--- src/rtl/dqsw_training_pkg.sv ---
// DQSW training shared definitions: FSM states, default parameters, per-tap timing.
// Latency: n/a (package).
// Backpressure: n/a (package).
package dqsw_training_pkg;

    localparam int DEF_TAP_W      = 8;
    localparam int DEF_MAX_TAPS   = 127;
    localparam int DEF_SETTLE_CYC = 8;
    localparam int DEF_SAMPLES    = 16;
    localparam int DEF_THRESH     = 12;
    localparam int DEF_BACKOFF    = 2;

    // Cycles spent on one tap of the forward sweep:
    // CLEAR + settle + sampling window + EVAL + STEP + settle.
    function automatic int tap_latency(input int settle_cyc, input int samples);
        return 3 + 2 * settle_cyc + samples;
    endfunction

    localparam int TAP_LATENCY = tap_latency(DEF_SETTLE_CYC, DEF_SAMPLES);

    typedef enum logic [3:0] {
        S_IDLE,
        S_LOAD,
        S_WAIT,
        S_CLEAR,
        S_SAMPLE,
        S_EVAL,
        S_STEP,
        S_REWIND,
        S_FINISH,
        S_FAIL
    } state_t;

endpackage

--- src/rtl/dqsw_settle_timer.sv ---
// Loadable down-counter used to let the IOD settle after a delay-line or flag action.
// Latency: done rises load_val+1 cycles after the load cycle (done is high while count is 0).
// Backpressure: none; a new load restarts the count at any time.
//
// Ports:
//   fab_clk  : clock, rising edge
//   reset    : synchronous active-high reset, count forced to 0
//   load     : load load_val into the counter this cycle
//   load_val : value loaded (cycles to wait minus one)
//   done     : count has reached 0
module dqsw_settle_timer #(
    parameter int CNT_W = 4
) (
    input  logic             fab_clk,
    input  logic             reset,
    input  logic             load,
    input  logic [CNT_W-1:0] load_val,
    output logic             done
);

    logic [CNT_W-1:0] cnt_q;

    always_ff @(posedge fab_clk) begin
        if (reset) begin
            cnt_q <= '0;
        end else if (load) begin
            cnt_q <= load_val;
        end else if (cnt_q != '0) begin
            cnt_q <= cnt_q - CNT_W'(1);
        end
    end

    assign done = (cnt_q == '0);

endmodule

--- src/rtl/dqsw_training_ctrl.sv ---
// DQSW write-leveling trainer: sweeps one lane's IOD delay line, finds the early->late edge, backs off.
// Latency: 35 cycles per swept tap at default parameters, plus LOAD/settle and rewind steps.
// Backpressure: START is only accepted in IDLE; requests while BUSY are dropped.
//
// Optional build macro: DQSW_TRAIN_CONFIRM_EN -- an edge needs two consecutive late taps after an
// early tap; the first of the pair is reported, so the rewind performs BACKOFF+1 decrements.
//
// Ports:
//   FAB_CLK, RESET                : clock and synchronous active-high reset
//   START / BUSY / DONE / FAIL    : sequencer handshake; DONE and FAIL are sticky until next START
//   TAP_OUT                       : final tap on DONE, tap at failure on FAIL
//   DELAY_LINE_LOAD_0/MOVE_0      : one-cycle pulses to the IOD delay line
//   DELAY_LINE_DIRECTION_0        : 1 = increment, valid the cycle before and during MOVE
//   EYE_MONITOR_CLEAR_FLAGS_0     : one-cycle pulse clearing the eye-monitor flags
//   EYE_MONITOR_EARLY_0/LATE_0    : eye-monitor flags (EARLY currently unused)
//   DELAY_LINE_OUT_OF_RANGE_0     : IOD overflow; aborts training into FAIL
module dqsw_training_ctrl
    import dqsw_training_pkg::*;
#(
    parameter int TAP_W      = DEF_TAP_W,
    parameter int MAX_TAPS   = DEF_MAX_TAPS,
    parameter int SETTLE_CYC = DEF_SETTLE_CYC,
    parameter int SAMPLES    = DEF_SAMPLES,
    parameter int THRESH     = DEF_THRESH,
    parameter int BACKOFF    = DEF_BACKOFF
) (
    input  logic             FAB_CLK,
    input  logic             RESET,
    input  logic             START,
    output logic             BUSY,
    output logic             DONE,
    output logic             FAIL,
    output logic [TAP_W-1:0] TAP_OUT,
    output logic             DELAY_LINE_LOAD_0,
    output logic             DELAY_LINE_MOVE_0,
    output logic             DELAY_LINE_DIRECTION_0,
    output logic             EYE_MONITOR_CLEAR_FLAGS_0,
    input  logic             EYE_MONITOR_EARLY_0,
    input  logic             EYE_MONITOR_LATE_0,
    input  logic             DELAY_LINE_OUT_OF_RANGE_0
);

    localparam int LC_W = $clog2(SAMPLES) + 1;     // holds 0..SAMPLES
    localparam int ST_W = $clog2(SETTLE_CYC) + 1;
`ifdef DQSW_TRAIN_CONFIRM_EN
    localparam int RWD_N = BACKOFF + 1;            // edge is detected one tap past the reported one
`else
    localparam int RWD_N = BACKOFF;
`endif
    localparam int RW_W = $clog2(RWD_N + 1) + 1;

    localparam logic [LC_W-1:0]  SAMP_LAST = LC_W'(SAMPLES - 1);
    localparam logic [LC_W-1:0]  THRESH_V  = LC_W'(THRESH);
    localparam logic [TAP_W-1:0] MAX_V     = TAP_W'(MAX_TAPS);
    localparam logic [ST_W-1:0]  SETTLE_V  = ST_W'(SETTLE_CYC - 1);

    state_t           state_q, state_d;
    state_t           ret_q, ret_d;          // where WAIT goes once the settle time expires
    logic [TAP_W-1:0] tap_q;
    logic [LC_W-1:0]  samp_q;
    logic [LC_W-1:0]  late_q;
    logic             seen_early_q;
    logic             rewinding_q;
    logic [RW_W-1:0]  rwd_q;                 // decrements still to issue
    logic             done_q, fail_q;
    logic [TAP_W-1:0] tap_out_q;
    logic             tmr_load, tmr_done;
    logic             late_now, edge_now;
    logic             move_pulse;

    // EARLY is reserved for a future variant of the edge search.
    logic unused_early;
    assign unused_early = EYE_MONITOR_EARLY_0;

    dqsw_settle_timer #(.CNT_W(ST_W)) u_settle (
        .fab_clk  (FAB_CLK),
        .reset    (RESET),
        .load     (tmr_load),
        .load_val (SETTLE_V),
        .done     (tmr_done)
    );

    assign late_now = (late_q >= THRESH_V);

`ifdef DQSW_TRAIN_CONFIRM_EN
    logic confirm_q;                         // one late tap already seen after an early tap
    assign edge_now = late_now && seen_early_q && confirm_q;
`else
    assign edge_now = late_now && seen_early_q;
`endif

    always_comb begin
        state_d  = state_q;
        ret_d    = ret_q;
        tmr_load = 1'b0;
        case (state_q)
            S_IDLE:   if (START) state_d = S_LOAD;
            S_LOAD: begin
                state_d  = S_WAIT;
                ret_d    = S_CLEAR;
                tmr_load = 1'b1;
            end
            S_WAIT:   if (tmr_done) state_d = ret_q;
            S_CLEAR: begin
                state_d  = S_WAIT;
                ret_d    = S_SAMPLE;
                tmr_load = 1'b1;
            end
            S_SAMPLE: if (samp_q == SAMP_LAST) state_d = S_EVAL;
            S_EVAL: begin
                if (edge_now)            state_d = (RWD_N == 0) ? S_FINISH : S_REWIND;
                else if (tap_q == MAX_V) state_d = S_FAIL;
                else                     state_d = S_STEP;
            end
            S_STEP: begin
                state_d  = S_WAIT;
                ret_d    = S_CLEAR;
                tmr_load = 1'b1;
            end
            S_REWIND: begin
                // Already at tap 0: nothing left to step back over.
                if (tap_q == '0) begin
                    state_d = S_FINISH;
                end else begin
                    state_d  = S_WAIT;
                    ret_d    = (rwd_q <= RW_W'(1)) ? S_FINISH : S_REWIND;
                    tmr_load = 1'b1;
                end
            end
            S_FINISH: state_d = S_IDLE;
            S_FAIL:   state_d = S_IDLE;
            default:  state_d = S_IDLE;
        endcase
        // Delay-line overflow overrides everything while training is active.
        if (DELAY_LINE_OUT_OF_RANGE_0 && (state_q != S_IDLE) && (state_q != S_FAIL))
            state_d = S_FAIL;
    end

    assign move_pulse = (state_q == S_STEP) || ((state_q == S_REWIND) && (tap_q != '0));

    always_ff @(posedge FAB_CLK) begin
        if (RESET) begin
            state_q      <= S_IDLE;
            ret_q        <= S_IDLE;
            tap_q        <= '0;
            samp_q       <= '0;
            late_q       <= '0;
            seen_early_q <= 1'b0;
            rewinding_q  <= 1'b0;
            rwd_q        <= '0;
            done_q       <= 1'b0;
            fail_q       <= 1'b0;
            tap_out_q    <= '0;
        end else begin
            state_q <= state_d;
            ret_q   <= ret_d;
            case (state_q)
                S_IDLE: begin
                    if (START) begin
                        done_q       <= 1'b0;
                        fail_q       <= 1'b0;
                        seen_early_q <= 1'b0;
                        rewinding_q  <= 1'b0;
                        tap_q        <= '0;
                    end
                end
                S_CLEAR: begin
                    samp_q <= '0;
                    late_q <= '0;
                end
                S_SAMPLE: begin
                    samp_q <= samp_q + LC_W'(1);
                    late_q <= late_q + LC_W'(EYE_MONITOR_LATE_0);
                end
                S_EVAL: begin
                    if (!late_now) seen_early_q <= 1'b1;
                    if (edge_now) begin
                        rewinding_q <= 1'b1;
                        rwd_q       <= RW_W'(RWD_N);
                    end
                end
                S_STEP: tap_q <= tap_q + TAP_W'(1);
                S_REWIND: begin
                    if (tap_q != '0) begin
                        tap_q <= tap_q - TAP_W'(1);
                        rwd_q <= rwd_q - RW_W'(1);
                    end
                end
                S_FINISH: begin
                    if (state_d == S_IDLE) begin
                        done_q    <= 1'b1;
                        tap_out_q <= tap_q;
                    end
                end
                S_FAIL: begin
                    fail_q    <= 1'b1;
                    tap_out_q <= tap_q;
                end
                default: begin
                end
            endcase
        end
    end

`ifdef DQSW_TRAIN_CONFIRM_EN
    always_ff @(posedge FAB_CLK) begin
        if (RESET) begin
            confirm_q <= 1'b0;
        end else if ((state_q == S_IDLE) && START) begin
            confirm_q <= 1'b0;
        end else if (state_q == S_EVAL) begin
            if (!late_now)         confirm_q <= 1'b0;
            else if (seen_early_q) confirm_q <= 1'b1;
        end
    end
`endif

    assign BUSY    = (state_q != S_IDLE);
    assign DONE    = done_q;
    assign FAIL    = fail_q;
    assign TAP_OUT = tap_out_q;

    assign DELAY_LINE_LOAD_0         = (state_q == S_LOAD);
    assign DELAY_LINE_MOVE_0         = move_pulse;
    assign EYE_MONITOR_CLEAR_FLAGS_0 = (state_q == S_CLEAR);

    // Direction must already be valid the cycle before MOVE. The first MOVE of a phase
    // always follows EVAL, so EVAL drives the upcoming direction from the edge decision.
    assign DELAY_LINE_DIRECTION_0 = (state_q == S_EVAL) ? !edge_now
                                                        : ((state_q != S_IDLE) && !rewinding_q);

endmodule

--- config.mk ---
export PLATFORM = ihp-sg13g2
export DESIGN_NAME = dqsw_training_ctrl
export DESIGN_NICKNAME = d
export VERILOG_FILES = /design/src/rtl/dqsw_training_pkg.sv /design/src/rtl/dqsw_settle_timer.sv /design/src/rtl/dqsw_training_ctrl.sv
export SDC_FILE = /design/constraint.sdc
export NUM_CORES = 1
export LEC_CHECK = 0
export BUFFER_PORTS_ARGS = -buffer_cell sg13g2_buf_2
export CORE_ASPECT_RATIO = 1.1
export CORE_UTILIZATION = 45
export DETAILED_ROUTE_END_ITERATION = 10
export RECOVER_POWER = 25
export SLEW_MARGIN = 15
export SYNTH_ARGS = -nofsm -noshare
export SYNTH_HDL_FRONTEND = slang
export SYNTH_SLANG_ARGS = --single-unit
--- constraint.sdc ---
create_clock -name FAB_CLK -period 2.7 [get_ports FAB_CLK]
set_input_delay 0.405 -clock FAB_CLK [delete_from_list [all_inputs] [get_ports FAB_CLK]]
set_output_delay 0.405 -clock FAB_CLK [all_outputs]
set_load 0.02 [all_outputs]
==> results of run 1 <==
==> routing by layer <==
layer,vias up,wire (um)
Metal5,-,0
Metal4,0,315
Metal1,1210,-
Metal3,62,3380
Metal2,993,4190
==> path summary, 6_finish.rpt <==
kind / from / to / slack, ps / cells after the start
worst min-delay path: TAP_OUT[7]$_SDFFE_PP0P_ / TAP_OUT[7]$_SDFFE_PP0P_ / 300 / 2
worst min register to register: TAP_OUT[7]$_SDFFE_PP0P_ / TAP_OUT[7]$_SDFFE_PP0P_ / 300 / 2
worst max register to register: state_q[1]$_SDFF_PP0_ / tap_q[3]$_SDFFE_PP0P_ / 1120 / 6
worst max-delay path: state_q[2]$_SDFF_PP0_ / DELAY_LINE_DIRECTION_0 / 830 / 6
==> report_power, final <==
| group | switching (mW) | internal, mW |
|---|---|---|
| Combinational | 0.0938 | 0.0558 |
| Sequential | 0.0109 | 0.907 |
| Clock | 0.147 | 0.127 |
==> cell usage in the layout (no fill, tap or decap), types with 6 or more instances in the layout <==
master	instances
dfrbpq_1	44
tiehi	44
a21oi_1	32
buf_1	28
nor2_1	25
inv_1	20
nor3_1	20
nand2_1	20
or2_1	14
and2_1	13
nor4_1	12
o21ai_1	12
mux2_1	11
a22oi_1	11
buf_4	9
buf_2	9
nor2b_1	8
nand3_1	7
nand2b_1	6
==> layout make-up <==
type	instances	area, sq um
multi-input cells	225	2270
tie cells	44	319
clock buffers	9	131
fillers	594	4570
clock inverters	4	21.8
flip-flops and latches	44	2160
repair buffers	37	285
inverters	17	98.0
==> worst max-delay path: stages, from the launching register on <==
cell	delay [ps]
dfrbpq_1	250
nor2b_1	220
nand2_1	190
nor2_1	290
nor3_1	80
a21o_1	120
buf_2	100
==> logic make-up (layout without fill, tap and decap cells) <==
| logic type | count (synthesis) | count (layout) | share of synthesized area [%] |
|---|---|---|---|
| and+or+nand+nor | 150 | 150 | 30.3 |
| other | 1 | 44 | 0.155 |
| buffers and inverters | 32 | 67 | 5.24 |
| muxes | 12 | 12 | 4.70 |
| xor gates and xnor gates | 4 | 4 | 1.24 |
| DFF | 44 | 44 | 46.1 |
| AOI/OAI and AO/OA | 59 | 59 | 12.3 |
==> flip-flops by register name (all words and copies together), names as in the netlist <==
register,cells
rwd_q,3
late_q,5
FAIL,1
ret_q,3
samp_q,5
seen_early_q,1
u_settle.cnt_q,4
TAP_OUT,8
DONE,1
state_q,4
rewinding_q,1
tap_q,8
==> metrics by stage <==
stage | cells | util [%] | setup slack [ps] | total power [mW] | hold WS, ps
6_report | 380 | 53.6 | 825 | 1.34 | 297
5_1_grt | 380 | 53.6 | 653 | 1.40 | 324
4_1_cts | 380 | 53.8 | 794 | 1.35 | 304
3_5_place_dp | 367 | 52.2 | 1070 | 1.08 | 291
3_3_place_gp | 367 | 52.2 | 1100 | 1.08 | 289
2_1_floorplan | 345 | - | 1360 | 1.04 | 281
==> metrics.yaml, run 1 <==
crit_type: "reg2out"
drtAntennaViolNets: 0
netlist_area_sq_um: 4680
start_util_pct: 47.5
dieArea_sq_um: 18800
gr-usage-metal4_pct: 0
ir_drop_uv: 3600
yosysTopAreaCell: "dfrbpq_1"
drt_iter0_markers: 188
cts.clk_slew.worst_paths_ps: 50
nets: 384
fmax_mhz: 533
drv_cap: 0
yosysUniqueCellTypes: 32
io_pins: 21
hold_viol: 0
area_delta_synth_final_pct: 12.9
netlist_instances: 302
taps: 0
grt_overflow: 0
cts.htree.levels: 3
cts_tree: "done"
finClkSkew_ps: 5.89
final.setup.tns_ps: 0
rows: 27
grt_max_degree: 9
synth_most_common_cell: "dfrbpq_1"
drt_wl_total_mm: 7.89
syn_area_per_cell_sq_um: 15.5
postCtsSetupRepairBufs: 0
cts_buffers: 9
synth-main-ff-cell: "dfrbpq_1"
clockRootBuffer: "buf_4"
synthTopCellsByCount: "dfrbpq_1 (44), a21oi_1 (32), nor2_1 (25)"
yosysSeqAreaShare_pct: 46.1
grt.busiest_layer: "Metal2"
routed-via-count: 2265
grt_pass1_vias: 2295
max_slew_margin_pct: 81.6
yosys-top-cells-area: "dfrbpq_1 (46%), a21oi_1 (6.2%), mux2_1 (4.3%)"
dieWidth_um: 132
hp-class: "reg2reg"
holdBufCountCts: 0
dp_hpwl_mm: 6.09
antenna_found_initial: 0
ctsResizeCount: 0
arrival_ps: 1470
place_congestion: 0.471
end_kind: "output port"
worstSkewPairLatency_ps: 230
crit_fanout: 8
run_status: "complete, no violations"
cts_num_sinks: 44
period_share_pct: 69.4
grtUsagemetal2_pct: 16.6
synth_top_area_share_pct: 46.1
drt-wirelength-per-cell_um: 20.8
fanout_violations: 0
setup_viol: 0
via_per_inst: 5.96
track_usage_pct: 6.21
buffer_ports.inserted: 19
yosys_register_bits: 44
stdcell_area_sq_um: 5280
coreArea_sq_um: 9850
required_ps: 2300
place_area_sq_um: 5140
rsz0062_at_grt: "false"
route.detailed.drc: 0
use_metal3_pct: 9.26
antennaDiodeCount: 0
yosysWarnings: 1
drive_above_1_share_pct: 5.79
powerDensity_nw_per_um2: 254
report.final.slew_viol_count: 0
clk_path_buf_depth: 2
dr.pass1.iters: 4
worst_pin_slew_ps: 462
die_h_um: 142
grt_pass1_wl_mm: 13.0
p_leak_nw: 297
fin_crit_ps: 1870
startpoint_type: "flop"
Power figures use the tool's default switching activity.
==> inputs of run 2 (changes only) <==
Clock period 2.7 ns to 1.9 ns, I/O delays scaled along.
==> run 2 against run 1 <==
Worst hold slack got worse by 12 ps. Via count stayed put. Combinational power up 44%. Critical path type unchanged. Global-route usage up 0.37 points. Total power rose by 42%. Worst setup slack worse by 610 ps. Cell area increased by 0.69%. Sequential cell count did not move. Die area did not move. Critical endpoint is now DELAY_LINE_MOVE_0. Largest power group unchanged. Non-clock buffer count up 5. Sequential share of layout area shrank 0.28 points.
==> metrics.yaml, run 2 (synthesized netlist as in run 1, its figures left out) <==
run_status: "complete, no violations"  # unchanged
timing.rr.start: "tap_q[4]$_SDFFE_PP0P_"  # was state_q[1]$_SDFF_PP0_
hold_viol: 0  # unchanged
holdBufCountCts: 0  # unchanged
hp-class: "in2reg"  # was reg2reg
drive_above_1_share_pct: 5.71  # was 5.79%
clockRootBuffer: "buf_4"  # unchanged
postCtsSetupRepairBufs: 0  # unchanged
worstSkewPairLatency_ps: 230  # about the same
crit_type: "reg2out"  # unchanged
taps: 0  # unchanged
end_kind: "output port"  # unchanged
setup_viol: 0  # unchanged
cts_tree: "done"  # unchanged
dieWidth_um: 132  # unchanged
drt_wl_total_mm: 8.17  # was 7.89 mm
fanout_violations: 0  # unchanged
min_to: "late_q[0]$_SDFFE_PP0P_"  # was TAP_OUT[7]$_SDFFE_PP0P_
ctsResizeCount: 0  # unchanged
cts_buffers: 9  # unchanged
drv_cap: 0  # unchanged
final_cell_mix: "dfrbpq_1 (44), tiehi (44), buf_1 (33)"  # was dfrbpq_1 (44), tiehi (44), a21oi_1 (32)
finClkSkew_ps: 4.39  # was 5.89 ps
r2r_slack_ps: 410  # was 1120 ps
report.final.slew_viol_count: 0  # unchanged
coreArea_sq_um: 9850  # unchanged
max_slew_margin_pct: 83.5  # was 81.6%
io_pins: 21  # unchanged
grt_overflow: 0  # unchanged
drt_iter0_markers: 159  # was 188
antenna_found_initial: 0  # unchanged
fin_crit_ps: 1680
min_from: "EYE_MONITOR_LATE_0"  # was TAP_OUT[7]$_SDFFE_PP0P_
die_h_um: 142  # unchanged
worst_hold_slack_ps: 285  # was 297 ps
grt_pass1_wl_mm: 13.7  # was 13.0 mm
nets: 389  # was 384
p_leak_nw: 296  # was 297 nW
fmax_mhz: 594
dr.pass1.iters: 4  # unchanged
track_usage_pct: 6.57  # was 6.21%
buffer_ports.inserted: 19  # unchanged
clk_path_buf_depth: 2  # unchanged
reg2reg_depth: 6  # unchanged
via_per_inst: 5.88  # was 5.96
dp_hpwl_mm: 6.35  # was 6.09 mm
r2r_end: "tap_q[4]$_SDFFE_PP0P_"  # was tap_q[3]$_SDFFE_PP0P_
hold_path_depth: 3  # was 2
rsz0062_at_grt: "false"  # unchanged
antennaDiodeCount: 0  # unchanged
startpoint_type: "flop"  # unchanged
routed-via-count: 2265  # unchanged
cts_num_sinks: 44  # unchanged
ir_drop_uv: 1920  # was 3600 uV
arrival_ps: 1400  # was 1470 ps
rows: 27  # unchanged
area_delta_synth_final_pct: 13.7  # was 12.9%
dieArea_sq_um: 18800  # unchanged
start_util_pct: 47.5  # unchanged
required_ps: 1620  # was 2300 ps
crit_fanout: 8  # unchanged
period_share_pct: 88.6
grt_max_degree: 9  # unchanged
grt_pass1_vias: 2339  # was 2295
final.setup.tns_ps: 0  # unchanged
worst_pin_slew_ps: 415  # was 462 ps
drtAntennaViolNets: 0  # unchanged
cts.htree.levels: 3  # unchanged
route.detailed.drc: 0  # unchanged
drt-wirelength-per-cell_um: 21.2  # was 20.8 um
powerDensity_nw_per_um2: 359  # was 254 nW/um^2
cts.clk_slew.worst_paths_ps: 40  # was 50 ps
nFillCells: 588  # was 594
place_congestion: 0.471  # about the same
-- run 2: cell count changes in the layout (fill, tap and decap cells not counted), sizes merged --
cell,previous run,this run
buf,46,51
-- run 2: through the flow --
stage	worst slack [ps]	power [mW]	utilization, %	std cells	cell area (sq um)
6_report	216	1.91	54.0	385	5310
5_1_grt	31.3	2.00	54.0	385	5310
4_1_cts	190	1.93	54.2	385	5330
3_5_place_dp	426	1.54	52.6	372	5180
3_3_place_gp	449	1.54	52.6	372	5180
2_1_floorplan	624	1.48	-	345	4990
-- run 2: layout make-up --
cell class | count | area [sq um] | area share [%]
Clock buffer | 9 | 131 | 2.46
Timing Repair Buffer | 42 | 321 | 6.04
Multi-Input combinational cell | 225 | 2270 | 42.7
Tie cell | 44 | 319 | 6.01
Clock inverter | 4 | 21.8 | 0.410
Sequential cell | 44 | 2160 | 40.6
Inverter | 17 | 98.0 | 1.84
-- run 2: where the power goes --
part / switching [mW] / internal [mW]
clock: 0.206 / 0.180
combinational: 0.135 / 0.0810
sequential: 0.0168 / 1.29
total: 0.358 / 1.55
-- run 2: worst max path at each step --
stage / from / end / depth (start not counted)
floorplan: tap_q[3]$_SDFFE_PP0P_ / tap_q[4]$_SDFFE_PP0P_ / 8
global placement: tap_q[4]$_SDFFE_PP0P_ / tap_q[1]$_SDFFE_PP0P_ / 6
detailed placement: tap_q[4]$_SDFFE_PP0P_ / tap_q[4]$_SDFFE_PP0P_ / 6
CTS: tap_q[4]$_SDFFE_PP0P_ / DELAY_LINE_MOVE_0 / 5
global route: tap_q[4]$_SDFFE_PP0P_ / DELAY_LINE_MOVE_0 / 5
finish: tap_q[4]$_SDFFE_PP0P_ / DELAY_LINE_MOVE_0 / 5
-- run 2: worst max-delay path, cell delays in order (launching register included) --
cell and delay (ps):
dfrbpq_1 240, or4_1 280, nor4_2 240, or2_1 230
inv_4 70, buf_2 110
-- run 2: metal layers --
metal   track usage, %  vias up  share of wire (%)  routed length (um)
Metal1               -     1224                  -                   -
Metal2            17.9      965                 52                4270
Metal3            9.37       76                 42                3450
Metal4           0.179        0                5.5                 448
Metal5               0        -                  0                   0
==> inputs of run 3 (changes only) <==
Settings changed: ABC_AREA set to 1, CORE_ASPECT_RATIO 1.1 to not set, RECOVER_POWER 25 to 50.
==> run 3 against run 2 <==
Synthesized cell count up 7.3%. Clock power up 4%. Count of clock-buffer cells in the layout unchanged. Die area down 2.0%. First-iteration DRC count down 6.9%. Combinational power down 6%. Utilization down 1.7 points. Global-route usage down 0.27 points. Synthesized area down 2.6%. Via count down 2.9%. Worst setup slack worse by 22 ps. Critical endpoint unchanged.
==> metrics.yaml, run 3 <==
max_slew_margin_pct: 86.1  # was 83.5%
dieWidth_um: 136  # was 132 um
path_cells: "nand3_1 > nor2_1 > buf_1 > buf_1 > buf_2"  # was or4_1 > nor4_2 > or2_1 > inv_4 > buf_2
coreArea_sq_um: 9860  # was 9850 sq um
r2r_end: "TAP_OUT[3]$_SDFFE_PP0P_"  # was tap_q[4]$_SDFFE_PP0P_
dieArea_sq_um: 18400  # was 18800 sq um
worstSkewPairLatency_ps: 240  # was 230 ps
io_pins: 21  # unchanged
synthTopCellsByCount: "nand2_1 (47), a21oi_1 (46), dfrbpq_1 (44)"  # was dfrbpq_1 (44), a21oi_1 (32), nor2_1 (25)
hold_path_depth: 3  # unchanged
cts_num_sinks: 44  # unchanged
postCtsSetupRepairBufs: 0  # unchanged
critPathMaxStageDelay_ps: 270  # was 280 ps
clk_path_buf_depth: 2  # unchanged
grt_max_degree: 9  # unchanged
period_share_pct: 89.8  # was 88.6%
crit_slowest_cell: "dfrbpq_1"  # was or4_1
instances_no_fill: 404  # was 385
drtAntennaViolNets: 0  # unchanged
antenna_found_initial: 0  # unchanged
path_buf_inv: 3  # was 2
setup_viol: 0  # unchanged
nets: 408  # was 389
ctsResizeCount: 0  # unchanged
routed-via-count: 2199  # was 2265
track_usage_pct: 6.30  # was 6.57%
timing.rr.start: "tap_q[2]$_SDFFE_PP0P_"  # was tap_q[4]$_SDFFE_PP0P_
cts_tree: "done"  # unchanged
antennaDiodeCount: 0  # unchanged
finClkSkew_ps: 7.83  # was 4.39 ps
die_h_um: 136  # was 142 um
yosys_register_bits: 44  # unchanged
run_status: "complete, no violations"  # unchanged
place_congestion: 0.463  # was 0.471
hp-class: "in2reg"  # unchanged
layout_commonest_cell: "nand2_1"
place_inst: 391  # was 372
via_per_inst: 5.44  # was 5.88
drt_wl_total_mm: 7.81  # was 8.17 mm
fin_crit_ps: 1710  # was 1680 ps
crit_family: "buffers and inverters"  # was simple AND/OR/NAND/NOR gates
grt_pass1_vias: 2167  # was 2339
synth_most_common_cell: "nand2_1"  # was dfrbpq_1
crit_fanout: 8  # unchanged
end_kind: "output port"  # unchanged
cts.clk_slew.worst_paths_ps: 50  # was 40 ps
hold_viol: 0  # unchanged
rsz0062_at_grt: "false"  # unchanged
grt_overflow: 0  # unchanged
yosysWarnings: 1  # unchanged
area_delta_synth_final_pct: 13.1  # was 13.7%
startpoint_type: "flop"  # unchanged
netlist_area_sq_um: 4550  # was 4680 sq um
yosysSeqAreaShare_pct: 47.3  # was 46.1%
dr.pass1.iters: 4  # unchanged
rows: 26  # was 27
report.final.slew_viol_count: 0  # unchanged
route.detailed.drc: 0  # unchanged
clockRootBuffer: "buf_4"  # unchanged
r2r_slack_ps: 210  # was 410 ps
fanout_violations: 0  # unchanged
syn_area_per_cell_sq_um: 14.1  # was 15.5 sq um
buffer_ports.inserted: 19  # unchanged
p_leak_nw: 305  # was 296 nW
final_cell_mix: "nand2_1 (48), a21oi_1 (46), dfrbpq_1 (44), tiehi (44), inv_1 (40)"  # was dfrbpq_1 (44), tiehi (44), buf_1 (33)
worst_pin_slew_ps: 349  # was 415 ps
crit_start: "state_q[1]$_SDFF_PP0_"  # was tap_q[4]$_SDFFE_PP0P_
yosys-top-cells-area: "dfrbpq_1 (47%), a21oi_1 (9.2%), nand2_1 (7.5%)"  # was dfrbpq_1 (46%), a21oi_1 (6.2%), mux2_1 (4.3%)
arrival_ps: 1420  # was 1400 ps
final.setup.tns_ps: 0  # unchanged
synth-main-ff-cell: "dfrbpq_1"  # unchanged
cts.htree.levels: 3  # unchanged
required_ps: 1620  # about the same
drive_above_1_share_pct: 7.18  # was 5.71%
start_util_pct: 46.2  # was 47.5%
cts_buffers: 9  # unchanged
nFillCells: 597  # was 588
reg2reg_depth: 11  # was 6
powerDensity_nw_per_um2: 371  # was 359 nW/um^2
yosysTopAreaCell: "dfrbpq_1"  # unchanged
drv_cap: 0  # unchanged
ir_drop_uv: 2290  # was 1920 uV
dp_hpwl_mm: 6.06  # was 6.35 mm
synth_top_area_share_pct: 47.3  # was 46.1%
fmax_mhz: 586  # was 594 MHz
drt-wirelength-per-cell_um: 19.3  # was 21.2 um
netlist_instances: 324  # was 302
min_from: "EYE_MONITOR_LATE_0"  # unchanged
grt_pass1_wl_mm: 13.0  # was 13.7 mm
crit_type: "reg2out"  # unchanged
yosysUniqueCellTypes: 28  # was 32
taps: 0  # unchanged
holdBufCountCts: 0  # unchanged
min_to: "late_q[0]$_SDFFE_PP0P_"  # unchanged
drt_iter0_markers: 148  # was 159
path_common_cell: "buf_1"
[run 3: cells by family (layout without fill, tap and decap cells)]
kind of cell	count (synthesis)	in the layout	share of synthesized area, %
and+or+nand+nor	155	155	29.3
AOI/OAI and AO/OA	72	72	14.9
buffers and inverters	49	86	7.29
DFF	44	44	47.3
xor gates and xnor gates	3	3	0.957
other	1	44	0.159
[run 3: metrics by stage]
step | utilization, % | worst slack, ps | area, sq um | hold slack [ps] | power [mW]
after floorplan | - | 477 | 4860 | 261 | 1.48
after global placement | 51.0 | 287 | 5030 | 276 | 1.53
after detailed placement | 51.0 | 283 | 5030 | 276 | 1.53
after CTS | 52.6 | 194 | 5180 | 258 | 1.93
after global routing | 52.2 | 44.3 | 5150 | 261 | 1.99
final | 52.2 | 194 | 5150 | 263 | 1.91
[run 3: final cells by class]
cell class,count,area (sq um),share of cell area (%)
clock inverter,4,21.8,0.423
timing repair buffer,34,261,5.07
multi-input combinational,230,2040,39.7
sequential,44,2160,41.9
inverter,39,218,4.23
tie,44,319,6.20
clock buffer,9,131,2.54
[run 3: worst max path at each step]
stage | cells past startpoint | slack, ps | end
floorplan | 11 | 480 | TAP_OUT[1]$_SDFFE_PP0P_
global placement | 10 | 290 | TAP_OUT[2]$_SDFFE_PP0P_
finish | 5 | 190 | DELAY_LINE_MOVE_0
global route | 11 | 40 | DONE$_SDFFE_PP0P_
CTS | 5 | 190 | DELAY_LINE_MOVE_0
detailed placement | 10 | 280 | TAP_OUT[3]$_SDFFE_PP0P_
[run 3: tightest hold or removal path, cell delays in order]
cell	delay, ps
buf_2	60
o21ai_1	80
a21oi_1	40
[run 3: metal layers]
| metal | GRT usage [%] | vias up | routed length [um] |
|---|---|---|---|
| Metal1 | - | 1223 | - |
| Metal3 | 9.50 | 47 | 3210 |
| Metal2 | 16.5 | 929 | 4400 |
| Metal5 | 0 | - | 0 |
| Metal4 | 0 | 0 | 204 |
[run 3: power breakdown]
group / switching (mW) / internal, mW
Sequential: 0.0169 / 1.29
Clock: 0.219 / 0.181
Combinational: 0.135 / 0.0671
Total: 0.371 / 1.54
